**config.mk**
```make
export PLATFORM = ihp-sg13g2
export DESIGN_NAME = msk_and_pini2_seq
export DESIGN_NICKNAME = d
export VERILOG_FILES = /design/src/rtl/msk_and_pini2_seq.sv
export SDC_FILE = /design/constraint.sdc
export NUM_CORES = 1
export LEC_CHECK = 0
export ABC_AREA = 1
export BUFFER_PORTS_ARGS = -buffer_cell sg13g2_buf_2
export CELL_PAD_IN_SITES_DETAIL_PLACEMENT = 0
export CELL_PAD_IN_SITES_GLOBAL_PLACEMENT = 1
export CORE_AREA = 30 30 93 96
export CTS_CLUSTER_DIAMETER = 40
export CTS_CLUSTER_SIZE = 6
export DETAILED_ROUTE_END_ITERATION = 7
export DIE_AREA = 0 0 123 126
export HOLD_SLACK_MARGIN = 0.05
export PLACE_DENSITY_LB_ADDON = 0.1
export SETUP_SLACK_MARGIN = 0.1
export SYNTH_ARGS = -nofsm -noshare
export SYNTH_HDL_FRONTEND = slang
export SYNTH_SLANG_ARGS = --single-unit
export TNS_END_PERCENT = 10
```
**constraint.sdc**
```tcl
create_clock -name clk -period 1.14 [get_ports clk]
set_input_delay 0 -clock clk [delete_from_list [all_inputs] [get_ports clk]]
set_output_delay 0 -clock clk [all_outputs]
set_load 0.1 [all_outputs]
```
**src/rtl/msk_and_pini2_seq.sv**
```systemverilog
// msk_and_pini2_seq: feeds one masked operand pair plus fresh randomness into the
// 2-cycle PINI AND gadget (inb/rnd first, ina one cycle later) and registers its output sharing.
`default_nettype none

module msk_and_pini2_seq #(
   parameter  int D     = 2,
   localparam int N_RND = D * (D - 1) / 2
) (
   input  logic             clk,
   input  logic             rst_n,
   input  logic             in_valid,
   output logic             in_ready,
   input  logic [D-1:0]     in_a,
   input  logic [D-1:0]     in_b,
   input  logic             rnd_valid,
   output logic             rnd_ready,
   input  logic [N_RND-1:0] rnd_in,
   output logic [D-1:0]     g_ina,
   output logic [D-1:0]     g_inb,
   output logic [N_RND-1:0] g_rnd,
   output logic             g_en,
   input  logic [D-1:0]     g_out,
   output logic             out_valid,
   input  logic             out_ready,
   output logic [D-1:0]     out_data,
   output logic             busy
);

   localparam logic [1:0] S_IDLE = 2'd0;
   localparam logic [1:0] S_LB   = 2'd1;
   localparam logic [1:0] S_LA   = 2'd2;
   localparam logic [1:0] S_CAP  = 2'd3;

   logic [1:0]       state;
   logic [1:0]       state_nxt;
   logic [D-1:0]     a_reg;
   logic [D-1:0]     b_reg;
   logic [N_RND-1:0] r_reg;
   logic             out_free;
   logic             start;
   logic             capture;

   assign out_free  = !out_valid || out_ready;
   assign start     = ((state == S_IDLE) || ((state == S_CAP) && out_free))
                      && in_valid && rnd_valid && out_free;
   assign capture   = (state == S_CAP) && out_free;
   assign in_ready  = start;
   assign rnd_ready = start;
   assign busy      = (state != S_IDLE) || out_valid;

   always_ff @(posedge clk or negedge rst_n) begin
      if (!rst_n) begin
         state <= S_IDLE;
      end else begin
         state <= state_nxt;
      end
   end

   always_comb begin
      state_nxt = state;
      case (state)
         S_IDLE:  if (start) state_nxt = S_LB;
         S_LB:    state_nxt = S_LA;
         S_LA:    state_nxt = S_CAP;
         S_CAP:   if (capture) state_nxt = start ? S_LB : S_IDLE;
         default: state_nxt = S_IDLE;
      endcase
   end

   // Share buses are gated by state decode so they stay zero outside their slot.
   always_comb begin
      g_ina = '0;
      g_inb = '0;
      g_rnd = '0;
      g_en  = 1'b0;
      case (state)
         S_LB: begin
            g_inb = b_reg;
            g_rnd = r_reg;
            g_en  = 1'b1;
         end
         S_LA: begin
            g_ina = a_reg;
            g_en  = 1'b1;
         end
         default: ;
      endcase
   end

   always_ff @(posedge clk or negedge rst_n) begin
      if (!rst_n) begin
         a_reg     <= '0;
         b_reg     <= '0;
         r_reg     <= '0;
         out_data  <= '0;
         out_valid <= 1'b0;
      end else begin
         if (start) begin
            a_reg <= in_a;
            b_reg <= in_b;
            r_reg <= rnd_in;
         end else begin
            // Wipe shares and randomness as soon as the gadget has consumed them.
            if (state == S_LB) begin
               b_reg <= '0;
               r_reg <= '0;
            end
            if (state == S_LA) begin
               a_reg <= '0;
            end
         end
         if (capture) begin
            out_data  <= g_out;
            out_valid <= 1'b1;
         end else if (out_valid && out_ready) begin
            out_valid <= 1'b0;
         end
      end
   end

endmodule

`default_nettype wire

```
=== Word-level counts from Yosys, hierarchy flattened ===
Index checks and enable logic that the tools add are counted.

* Register bits: 10
* Input bits: 12
* Output and inout bits: 12
* Logic and storage cells: 43

* Eq/ne operators: 5
* Mux-type cells: 16
* Reductions and logical operators: 16

{| class="wikitable"
|+ Operator list
! cell !! count
|-
| two-way mux 2 bit || 8
|-
| one-hot mux 2 bit (4 select lines) || 1
|-
| nonzero test 2 bit || 4
|-
| two-way mux 1 bit || 7
|-
| logical AND 1 bit || 5
|-
| equality test 2 bit (second input constant) || 2
|-
| inequality test 2 bit (second input constant) || 2
|-
| logical OR 1 bit || 3
|-
| equality test 2 x 1 -> 1 bit (second input constant) || 1
|-
| zero test 2 bit || 1
|-
| AND reduction 2 bit || 1
|-
| OR reduction 2 bit || 1
|-
| zero test 1 bit || 1
|}

=== Depth between registers and ports, before layout ===
Gate-level depths: netlist of the first run.

* Word-level depth: 10
* Mapped depth: 7
* Depth with buffers taken out: 7

=== Worst setup path after synthesis of the first run ===
No wires, ideal clock.

* Path kind: register -> output
* From: register out_valid
* To: output rnd_ready
* Data arrival time: 1233 ps
* Data required time: 1140 ps
* Path slack: -93 ps
* Cell stages (with the launch flop): 7
* Cell sequence: dfrbpq_1 > inv_1 > nor2_1 > nor2_1 > nand2_2 > inv_4 > buf_1

* Cells in the longest elaborated chain, start to end: 7

{| class="wikitable"
|+ RTL lines
! what !! line !! RTL
|-
| start, declared || 23 || <nowiki>output logic out_valid,</nowiki>
|-
| start signal, assigned || 96 || <nowiki>out_valid <= 1'b0;</nowiki>
|-
| start signal, assigned || 114 || <nowiki>out_valid <= 1'b1;</nowiki>
|-
| start signal, assigned || 116 || <nowiki>out_valid <= 1'b0;</nowiki>
|-
| zero test 1 bit * || 43 || <nowiki>assign out_free = !out_valid || out_ready;</nowiki>
|-
| logical OR 1 bit * || 43 ||
|-
| logical AND 1 bit || 44 || <nowiki>assign start = ((state == S_IDLE) || ((state == S_CAP) && out_free))</nowiki>
|-
| logical OR 1 bit || 44 ||
|-
| logical AND 1 bit (2 in series) || 45 || <nowiki>&& in_valid && rnd_valid && out_free;</nowiki>
|-
| logical AND 1 bit * || 45 ||
|-
| end, declared || 16 || <nowiki>output logic rnd_ready,</nowiki>
|}

Mark *: on every way between the ends. The rest lies on a longest branch, timed or not.

=== Final worst setup path of the first run ===
* From: register state[0]
* To: output in_ready

* Cells in the longest elaborated chain, start to end: 6

{| class="wikitable"
|+ RTL lines
! what !! line !! RTL
|-
| start, declared || 34 || <nowiki>logic [1:0] state;</nowiki>
|-
| start signal, assigned || 55 || <nowiki>state <= state_nxt;</nowiki>
|-
| equality test 2 bit || 44 ||
|-
| logical AND 1 bit || 44 ||
|-
| logical OR 1 bit * || 44 ||
|-
| logical AND 1 bit * (3 in series) || 45 ||
|-
| end, declared || 12 || <nowiki>output logic in_ready,</nowiki>
|}

Marked as above.

==> results of run 1 <==
==> synthesized netlist by cell type <==
cell and count:
nand3_1 7, nor2b_1 5, nand2_2 1, nor2_1 2, inv_4 1, dfrbpq_1 10, xnor2_1 1, buf_1 1
inv_1 8, nand2_1 20, o21ai_1 2
==> worst paths after layout <==
path | startpoint | slack (ns) | to
setup / recovery | state[0] | 0.22 | in_ready
hold / removal | rnd_valid | 0.19 | b_reg[0]
setup reg to reg | state[0] | 0.29 | a_reg[0]
hold reg to reg | out_data[1] | 0.30 | out_data[1]
max in group asynchronous | rst_n | 0.48 | b_reg[0]
min in group asynchronous | rst_n | 0.41 | a_reg[1]
==> through the flow <==
| stage | total power [mW] | instances |
|---|---|---|
| 6_report | 1.854 | 98 |
| 5_1_grt | 1.950 | 98 |
| 4_1_cts | 1.860 | 94 |
| 3_5_place_dp | 1.700 | 81 |
| 3_3_place_gp | 1.706 | 81 |
| 2_1_floorplan | 1.507 | 58 |
==> critical path, delay by kind of cell (launching register included) <==
kind	cells	cell delay, ns
flops	1	0.23
buf+inv	2	0.23
xor+xnor	1	0.16
simple gates	1	0.14
==> logic make-up after synthesis <==
logic type,Yosys count
and+or+nand+nor,35
DFF,10
AOI/OAI and AO/OA,2
xor gates and xnor gates,1
buffers and inverters,10
==> metal layers <==
layer,vias to the layer above,global-route usage [%]
Metal3,0,3.805
Metal2,181,4.601
Metal5,-,0
Metal1,262,-
Metal4,0,0
==> power breakdown <==
| part | internal [mW] | switching [mW] |
|---|---|---|
| Clock | 0.0623 | 0.0789 |
| Combinational | 0.235 | 0.720 |
| Sequential | 0.704 | 0.0536 |
==> final cells by class <==
cell class / instances / area (µm²)
sequential: 10 / 491.7
inverter: 9 / 54.43
timing repair buffer: 37 / 402.8
multi-input combinational: 38 / 312.1
clock buffer: 4 / 34.47
fill: 276 / 2714
==> what timing repair did <==
item                                    4_1_cts  5_1_grt
endpoints found under the hold margin        12        0
setup buffers                                 0        4
hold buffers                                  9        0
endpoints found under the setup margin        2        2
pin swaps                                     0        1
gates resized for setup                       0        2
==> results.md, run 1 <==
- Final min period: just over 0.9 ns
- Crit end category: primary output
- Kind of critical path: flip-flop to primary output
- Total congestion overflow: 0
- Tap cell count: 0
- Compound-Gate Fraction of Synth Area: 2.101%
- Vias: 443
- Ant diodes: 0
- Metal4 WL post-DR: 0 µm
- Crit-path cells: xnor2_1, nand2_2, inv_4, buf_4
- Latest clock arrival within the worst-skew pair: 0.16 ns
- Simple-Gate Fraction of Synth Area: 32.35%
- RSZ-0062 raised after global routing: false
- Class of the worst hold path: primary input to flip-flop
- Metal2 WL: 1.101 mm
- Vias in the first global route: 494
- Top post-synthesis cells by area: dfrbpq_1 57%, nand2_1 17%, nand3_1 7.4%
- Sequential fraction of the synthesis area: 56.72%
- Routed wl Metal3: 1.096 mm
- Synth Area per Inst: 14.89 µm²
- Max cap viols: 0
- DRC viols: 0
- Critical Path Start Type: flip-flop
- Static Leak: 175.8 nW
- CP required: 1.14 ns
- Worst hold stages: 7
- IO Port Bufs: 23
- P&R area growth vs syn: 50.00%
- DRT Pass-1 Iters: 2
- CORE AREA: 0.004010 mm²
- Clock Tree Buf Depth: 2
- Row count: 17
- Final-report hold violation count: 0
- Arr. time, crit path: 0.92 ns
- Cell area after layout: 0.001295 mm²
- Slew headroom: 91.24%
- Xor/xnor share of the synthesized area: 1.681%
- Post-route ant nets: 0
- I/O pins: 24
- Tcrit/Tclk final: 80.76%
- Die area: about 0.015 mm²
- Die outline width: ~120 µm
- Slowest CP cell: dfrbpq_1
- TNS Setup: 0 ns
- Dpl hpwl: 1.780 mm
- WL final: 2.197 mm
- Worst-Margin Slew: 0.2196 ns
- Largest area contributor in the netlist: dfrbpq_1
- Synth top area share: 56.72%
- Antenna violations before repair: 0
- Outcome: finished, final reports clean
- Final setup violation count: 0
- Worst Skew: between 0.0008 and 0.0009 ns
- Core Util, Final: approximately 32%
- Mapped Cells: 58
- Pin count of the biggest net entering global routing: 8
- Share of cells above drive strength 1: ~30%
- CTS tree: done
- Post-Place Cell Area: 0.001074 mm²
- Commonest non-fill, non-tap cells in the layout: 24 x buf_2, 20 x nand2_1, 9 x dfrbpq_1, 9 x dlygate4sd3_1, 8 x inv_1
- Max layer used: Metal3
- Worst VDD drop: 8.910 mV
- GP Congestion: 0.5071
- Largest family of logic cells by synthesized area: simple AND/OR/NAND/NOR gates
- NumNets Final: roughly 110
- Via-to-Cell Ratio: 4.520
- TritonCTS Buffers: 3
- H-tree levels: 1
- Pins over their fanout limit: 0
- Crit path max fanout: 7
- Multiplexer share of the synthesized area: 0%
- Worst-path clk slew: 0.06 ns
- WHS: 0.1926 ns
- Pwr dens: ~1400 mW/mm²
- First-pass GRT wire length: between 3 and 4 mm
- Pre-CTS setup slack: 0.2995 ns
- Gr usage total: under 10%
- Fmax: roughly 1.1 GHz
- Syn_nets: 70
- Netlist cell types: 11
- Worst stage delay on the critical path: 0.23 ns
- Synthesized area: 863.7 µm²
- YS warnings: 1
- Final worst slack: 0.2193 ns
- DIE HEIGHT: 126 µm
- CTS root buffer: buf_2
- Clock Sinks: 10
- Post-DR wirelength/cell: 22.42 µm
- Initial drt markers: 39
- Register-to-Register Path Depth: 5
- Seq cells post-synth: 10
- Initial Util: a little over a fifth
- Most common cell after layout, fill and taps aside: buf_2
- Max-slew violation count: 0
Power figures use the tool's default switching activity.
==> run 2: changes to the inputs <==
==> constraint.sdc (replaced) <==
create_clock -name clk -period 0.95 [get_ports clk]
set_input_delay 0 -clock clk [delete_from_list [all_inputs] [get_ports clk]]
set_output_delay 0 -clock clk [all_outputs]
set_load 0.1 [all_outputs]
==> run 2 against run 1 <==
Compared with the run above: core utilization rose by 1.7 points; register-to-register slack got worse by 0.15 ns; first-iteration DRC count decreased by 54%; hold slack worse by 0.15 ns; combinational power rose by 33%; via count up 2.5%; cell area grew 5.3%; clock-buffer cell count unchanged; non-clock buffer count fell by 2; cell count fell by 2.0%.
==> results.md, run 2 (same netlist as run 1, synthesis figures left out) <==
- Outcome: finished, final reports clean
- Clock Tree Buf Depth: 2 (unchanged)
- Ant diodes: 0 (unchanged)
- Die area: 0.01550 mm² (unchanged)
- Worst-Margin Slew: 0.2179 ns (-0.001768 ns)
- TNS Setup: 0 ns (unchanged)
- CORE AREA: 0.004010 mm² (unchanged)
- Cell area after layout: 0.001364 mm² (+5.3%)
- Pre-CTS setup slack: 0.1192 ns (-0.1803 ns)
- WL final: 2.207 mm (+0.46%)
- Metal4 usage: 0% (unchanged)
- Worst-path clk slew: 0.07 ns (about the same)
- Die outline width: 123 µm (unchanged)
- Worst Skew: 0.003310 ns (+0.002505 ns)
- Max-slew violation count: 0 (unchanged)
- H-tree levels: 1 (unchanged)
- Vias in the first global route: 495 (+0.20%)
- DRC viols: 0 (unchanged)
- Metal3 Use GR: 3.872% (+0.068 points)
- Class of the worst hold path: primary input to flip-flop
- Dpl cells: 81 (unchanged)
- P&R area growth vs syn: 57.98%
- Arr. time, crit path: 0.84 ns (-0.08 ns)
- Worst VDD drop: 11.37 mV (+28%)
- Metal4 WL post-DR: 14 µm (+14 µm)
- IO Port Bufs: 23 (unchanged)
- Multi-input logic area: 323.0 µm² (+3.5%)
- First-pass GRT wire length: 3.204 mm (-3.0%)
- Gr usage total: 2.023% (-0.058 points)
- Final setup violation count: 0 (unchanged)
- Static Leak: 172.3 nW (-1.9%)
- Initial Util: 21.54% (unchanged)
- Post-DR wirelength/cell: 22.99 µm (+2.5%)
- I/O pins: 24 (unchanged)
- TritonCTS Buffers: 3 (unchanged)
- Tap cell count: 0 (unchanged)
- CP required: 0.95 ns (-0.19 ns)
- Worst stage delay on the critical path: 0.24 ns (about the same)
- Dpl hpwl: 1.783 mm (+0.21%)
- Final worst slack: 0.1145 ns (-0.1048 ns)
- Crit end category: primary output
- Pwr dens: 1727 mW/mm² (+21%)
- DIE HEIGHT: 126 µm (unchanged)
- Critical Path Start Type: flip-flop
- Grt Metal2 use: 4.243% (-0.36 points)
- Total congestion overflow: 0 (unchanged)
- Max cap viols: 0 (unchanged)
- DRT Pass-1 Iters: 2 (unchanged)
- Busiest layer in global routing: Metal2
- Final-report hold violation count: 0 (unchanged)
- Metal2 WL: 1.096 mm (-0.45%)
- Post-Place Cell Area: 0.001076 mm² (+0.17%)
- Clock Sinks: 10 (unchanged)
- Initial drt markers: 18 (-54%)
- Final min period: around 0.84 ns
- Fmax: 1.197 GHz
- Routed wl Metal3: 1.096 mm (unchanged)
- Antenna violations before repair: 0 (unchanged)
- Slowest CP cell: dfrbpq_1
- Slew headroom: 91.31% (about the same)
- Share of cells above drive strength 1: 35.42% (+5.8 points)
- Latest clock arrival within the worst-skew pair: 0.16 ns (about the same)
- Via-to-Cell Ratio: 4.729 (+4.6%)
- Kind of critical path: flip-flop to primary output
- Vias: 454 (+2.5%)
- Most common cell after layout, fill and taps aside: buf_2
- Crit path max fanout: 4 (-3)
- Tcrit/Tclk final: 87.95%
- Final non-filler cell total: 96 (-2.0%)
- RSZ-0062 raised after global routing: true
- Commonest non-fill, non-tap cells in the layout: 19 x buf_2, 18 x nand2_1, 9 x dfrbpq_1, 8 x dlygate4sd3_1
- Pins over their fanout limit: 0 (unchanged)
- Row count: 17 (unchanged)
- Core Util, Final: 34.03% (+1.7 points)
- Crit-path cells: xnor2_1, buf_1, inv_1, buf_4
- CTS root buffer: buf_2
- GP Congestion: 0.5063 (-0.16%)
- Pin count of the biggest net entering global routing: 8 (unchanged)
- Post-route ant nets: 0 (unchanged)
- NumNets Final: 109 (-1.8%)
- CTS tree: done
- Fillcell total: 281 (+1.8%)
- Sequential Area: 491.7 µm² (unchanged)
## run 2: changes by cell type in the layout (fill, tap and decap cells not counted)
cell,before,now
nor2_1,2,1
buf_1,6,4
nor2_2,0,1
buf_4,2,3
inv_2,0,1
inv_1,8,7
nand2_2,1,3
nand2_1,20,18
buf_8,0,5
dlygate4sd3_1,9,8
buf_2,24,19
## run 2: layer usage
metal   share of wire [%]  vias to the layer above
Metal5                  0                        -
Metal4               0.63                        0
Metal3                 50                        2
Metal2                 50                      194
Metal1                  -                      258
## run 2: timing repair
item | CTS | global route
setup buffers | 2 | 1
endpoints found under the setup margin | 7 | 14
hold buffers | 8 | 0
endpoints found under the hold margin | 11 | 0
pin swaps | 2 | 1
resized for setup | 8 | 9
## run 2: cell type report
| type | instances | share of cell area [%] |
|---|---|---|
| clock buffer | 4 | 2.527 |
| timing repair buffer | 35 | 33.64 |
| multi-input combinational | 38 | 23.67 |
| inverter | 9 | 4.122 |
| sequential | 10 | 36.04 |
## run 2: per-stage QoR
step	power (mW)	hold slack, ns
2_1_floorplan	1.812	0.09701
3_3_place_gp	2.049	0.1705
3_5_place_dp	2.049	0.1718
4_1_cts	2.295	0.05066
5_1_grt	2.468	0.05026
6_report	2.357	0.04063
## run 2: critical path: cells and delay by family (launching register included)
kind / cells / cell delay [ns]
buffers and inverters: 3 / 0.30
DFF: 1 / 0.24
xor gates and xnor gates: 1 / 0.14
## run 2: worst paths after layout
path                             startpoint  cells past startpoint  slack, ns          end
worst min register to register  out_data[1]                      2       0.30  out_data[1]
max in group asynchronous             rst_n                      3       0.28  out_data[0]
worst max register to register     state[0]                      5       0.14     a_reg[1]
worst max-delay path               state[0]                      4       0.11         g_en
worst min-delay path              out_ready                      4       0.04    out_valid
min in group asynchronous             rst_n                      2       0.41     a_reg[0]
## run 2: report_power, final
group	switching (mW)	total [mW]	internal, mW
Sequential	0.0721	0.917	0.845
Clock	0.0954	0.170	0.0748
Combinational	0.894	1.27	0.376
==> run 3: changes to the inputs <==
==> constraint.sdc (replaced) <==
create_clock -name clk -period 0.95 [get_ports clk]
set_input_delay 0.095 -clock clk [delete_from_list [all_inputs] [get_ports clk]]
set_output_delay 0.095 -clock clk [all_outputs]
set_load 0.1 [all_outputs]
==> run 3 against run 2 <==
Compared with the run above: via count is 5.5% lower; first-iteration DRC count is 28% lower; register-to-register slack hardly changed; routed wire length is 3.2% lower; hold slack better by 0.054 ns; combinational power is 9% higher; global-route usage hardly changed; sequential share of layout area is 0.46 points higher; sequential power is 1% higher.
==> results.md, run 3 (same netlist as run 1, synthesis figures left out) <==
- Fmax: 1.162 GHz (-2.9%)
- Dpl hpwl: 1.774 mm (-0.51%)
- Vias: 429 (-5.5%)
- Via-to-Cell Ratio: 4.663 (-1.4%)
- Pins over their fanout limit: 0 (unchanged)
- WHS: 0.09475 ns (+0.05413 ns)
- Arr. time, crit path: 0.77 ns (-0.07 ns)
- Dpl cells: 83 (+2.5%)
- Die area: 0.01550 mm² (unchanged)
- # hold bufs at CTS: 0 (-8)
- Outcome: finished, final reports clean
- Initial drt markers: 13 (-5)
- TritonCTS Buffers: 3 (unchanged)
- Ant diodes: 0 (unchanged)
- Register-to-Register Path Depth: 8 (+3)
- IO Port Bufs: 23 (unchanged)
- Crit-path cells: inv_1, nand2_2, nor2b_1, buf_8
- Class of the worst hold path: primary input to flip-flop
- Max cap viols: 0 (unchanged)
- Tap cell count: 0 (unchanged)
- Tcrit/Tclk final: 90.55% (+2.6 points)
- Post-DR wirelength/cell: 23.23 µm (+1.0%)
- Row count: 17 (unchanged)
- Crit. path cell count: 4 (unchanged)
- Clock Sinks: 10 (unchanged)
- R2R Setup Slk: 0.14 ns (about the same)
- P&R area growth vs syn: 57.14%
- Slew headroom: 91.36% (about the same)
- Pre-CTS setup slack: 0.1302 ns (+0.01104 ns)
- DRC viols: 0 (unchanged)
- Gr usage total: 2.036% (+0.013 points)
- Final min period: 0.8602 ns (+0.02474 ns)
- Max-slew violation count: 0 (unchanged)
- CP required: 0.85 ns (-0.10 ns)
- Slowest CP cell: dfrbpq_2
- Most common cell after layout, fill and taps aside: buf_2
- Commonest non-fill, non-tap cells in the layout: 20 x buf_2, 18 x nand2_1
- Core Util, Final: 33.85% (-0.18 points)
- CTS tree: done
- Antenna violations before repair: 0 (unchanged)
- Final non-filler cell total: 92 (-4.2%)
- Die outline width: 123 µm (unchanged)
- Family with the most delay on the worst path: flip-flops
- WL final: 2.137 mm (-3.2%)
- Post-route ant nets: 0 (unchanged)
- Final-report hold violation count: 0 (unchanged)
- Initial Util: 21.54% (unchanged)
- CORE AREA: 0.004010 mm² (unchanged)
- GP Congestion: 0.5063 (unchanged)
- I/O pins: 24 (unchanged)
- Crit path max fanout: 5 (+1)
- Worst-Margin Slew: 0.2168 ns (-0.001102 ns)
- NumNets Final: 105 (-3.7%)
- RSZ-0062 raised after global routing: true
- Vias in the first global route: 483 (-2.4%)
- H-tree levels: 1 (unchanged)
- Latest clock arrival within the worst-skew pair: 0.16 ns (about the same)
- Worst Skew: 0.002278 ns (-0.001033 ns)
- Share of cells above drive strength 1: 45.65% (+10 points)
- CTS root buffer: buf_2
- DRT Pass-1 Iters: 3 (+1)
- Pin count of the biggest net entering global routing: 8 (unchanged)
- Critical Path Start Type: flip-flop
- Final setup violation count: 0 (unchanged)
- Clock Tree Buf Depth: 2 (unchanged)
- Total power: 2.484 mW (+5.4%)
- DIE HEIGHT: 126 µm (unchanged)
- Static Leak: 173.3 nW (+0.53%)
- Crit end category: primary output
- Worst-path clk slew: 0.06 ns (about the same)
- Pwr dens: 1830 mW/mm² (+5.9%)
- Final worst slack: 0.08978 ns (-0.02474 ns)
- Fillcell total: 278 (-1.1%)
- Kind of critical path: flip-flop to primary output
- Worst hold stages: 3 (-1)
- Worst VDD drop: 6.880 mV (-39%)
- First-pass GRT wire length: 3.225 mm (+0.66%)
- Worst stage delay on the critical path: 0.21 ns (-0.03 ns)
- Total congestion overflow: 0 (unchanged)
- Worst Path Buf+Inv: 2 (-1)
-- run 3: cell count changes in the layout (fill, tap and decap cells not counted), moves of 3 or more --
cell           before  now
buf_1               4    7
buf_4               3    0
dlygate4sd3_1       8    0
nor2b_1             5    1
nor2b_2             0    4
-- run 3: report_power, final --
group | internal (mW) | switching, mW
clock network | 0.0746 | 0.0897
logic | 0.480 | 0.911
registers | 0.854 | 0.0737
-- run 3: metal layers --
metal | track usage [%] | routed length [µm] | vias to the layer above
Metal1 | - | - | 251
Metal2 | 4.302 | 1107 | 178
Metal3 | 3.872 | 1029 | 0
Metal4 | 0 | 0 | 0
Metal5 | 0 | 0 | -
-- run 3: worst min-delay path: cells and delay by family --
family	cells	cell delay (ns)
buffers and inverters	1	0.06
AND/OR/NAND/NOR	2	0.07
-- run 3: what timing repair did --
item,CTS,global route
hold endpoints to repair,0,0
resized for setup,19,6
setup buffers,1,4
endpoints found under the setup margin,8,12
gates cloned,0,0
pin swaps,1,3
-- run 3: layout make-up --
type	count	area [µm²]	share of cell area, %
Timing Repair Buffer	31	430.0	31.68
Clock buffer	4	34.47	2.540
Multi-Input combinational cell	38	341.1	25.13
Inverter	9	56.25	4.144
Sequential cell	10	495.3	36.50
-- run 3: path summary, 6_finish.rpt --
kind,startpoint,endpoint
setup / recovery,state[0],g_ina[1]
hold / removal,in_b[0],b_reg[0]
setup reg to reg,out_valid,a_reg[1]
hold reg to reg,out_data[0],out_data[0]
max in group asynchronous,rst_n,out_data[0]
min in group asynchronous,rst_n,state[0]
-- run 3: metrics by stage --
stage / TNS (ns) / instance area (µm²)
2_1_floorplan: -0.8306 / 869.1
3_3_place_gp: 0 / 1121
3_5_place_dp: 0 / 1121
4_1_cts: 0 / 1272
5_1_grt: 0 / 1357
6_report: 0 / 1357
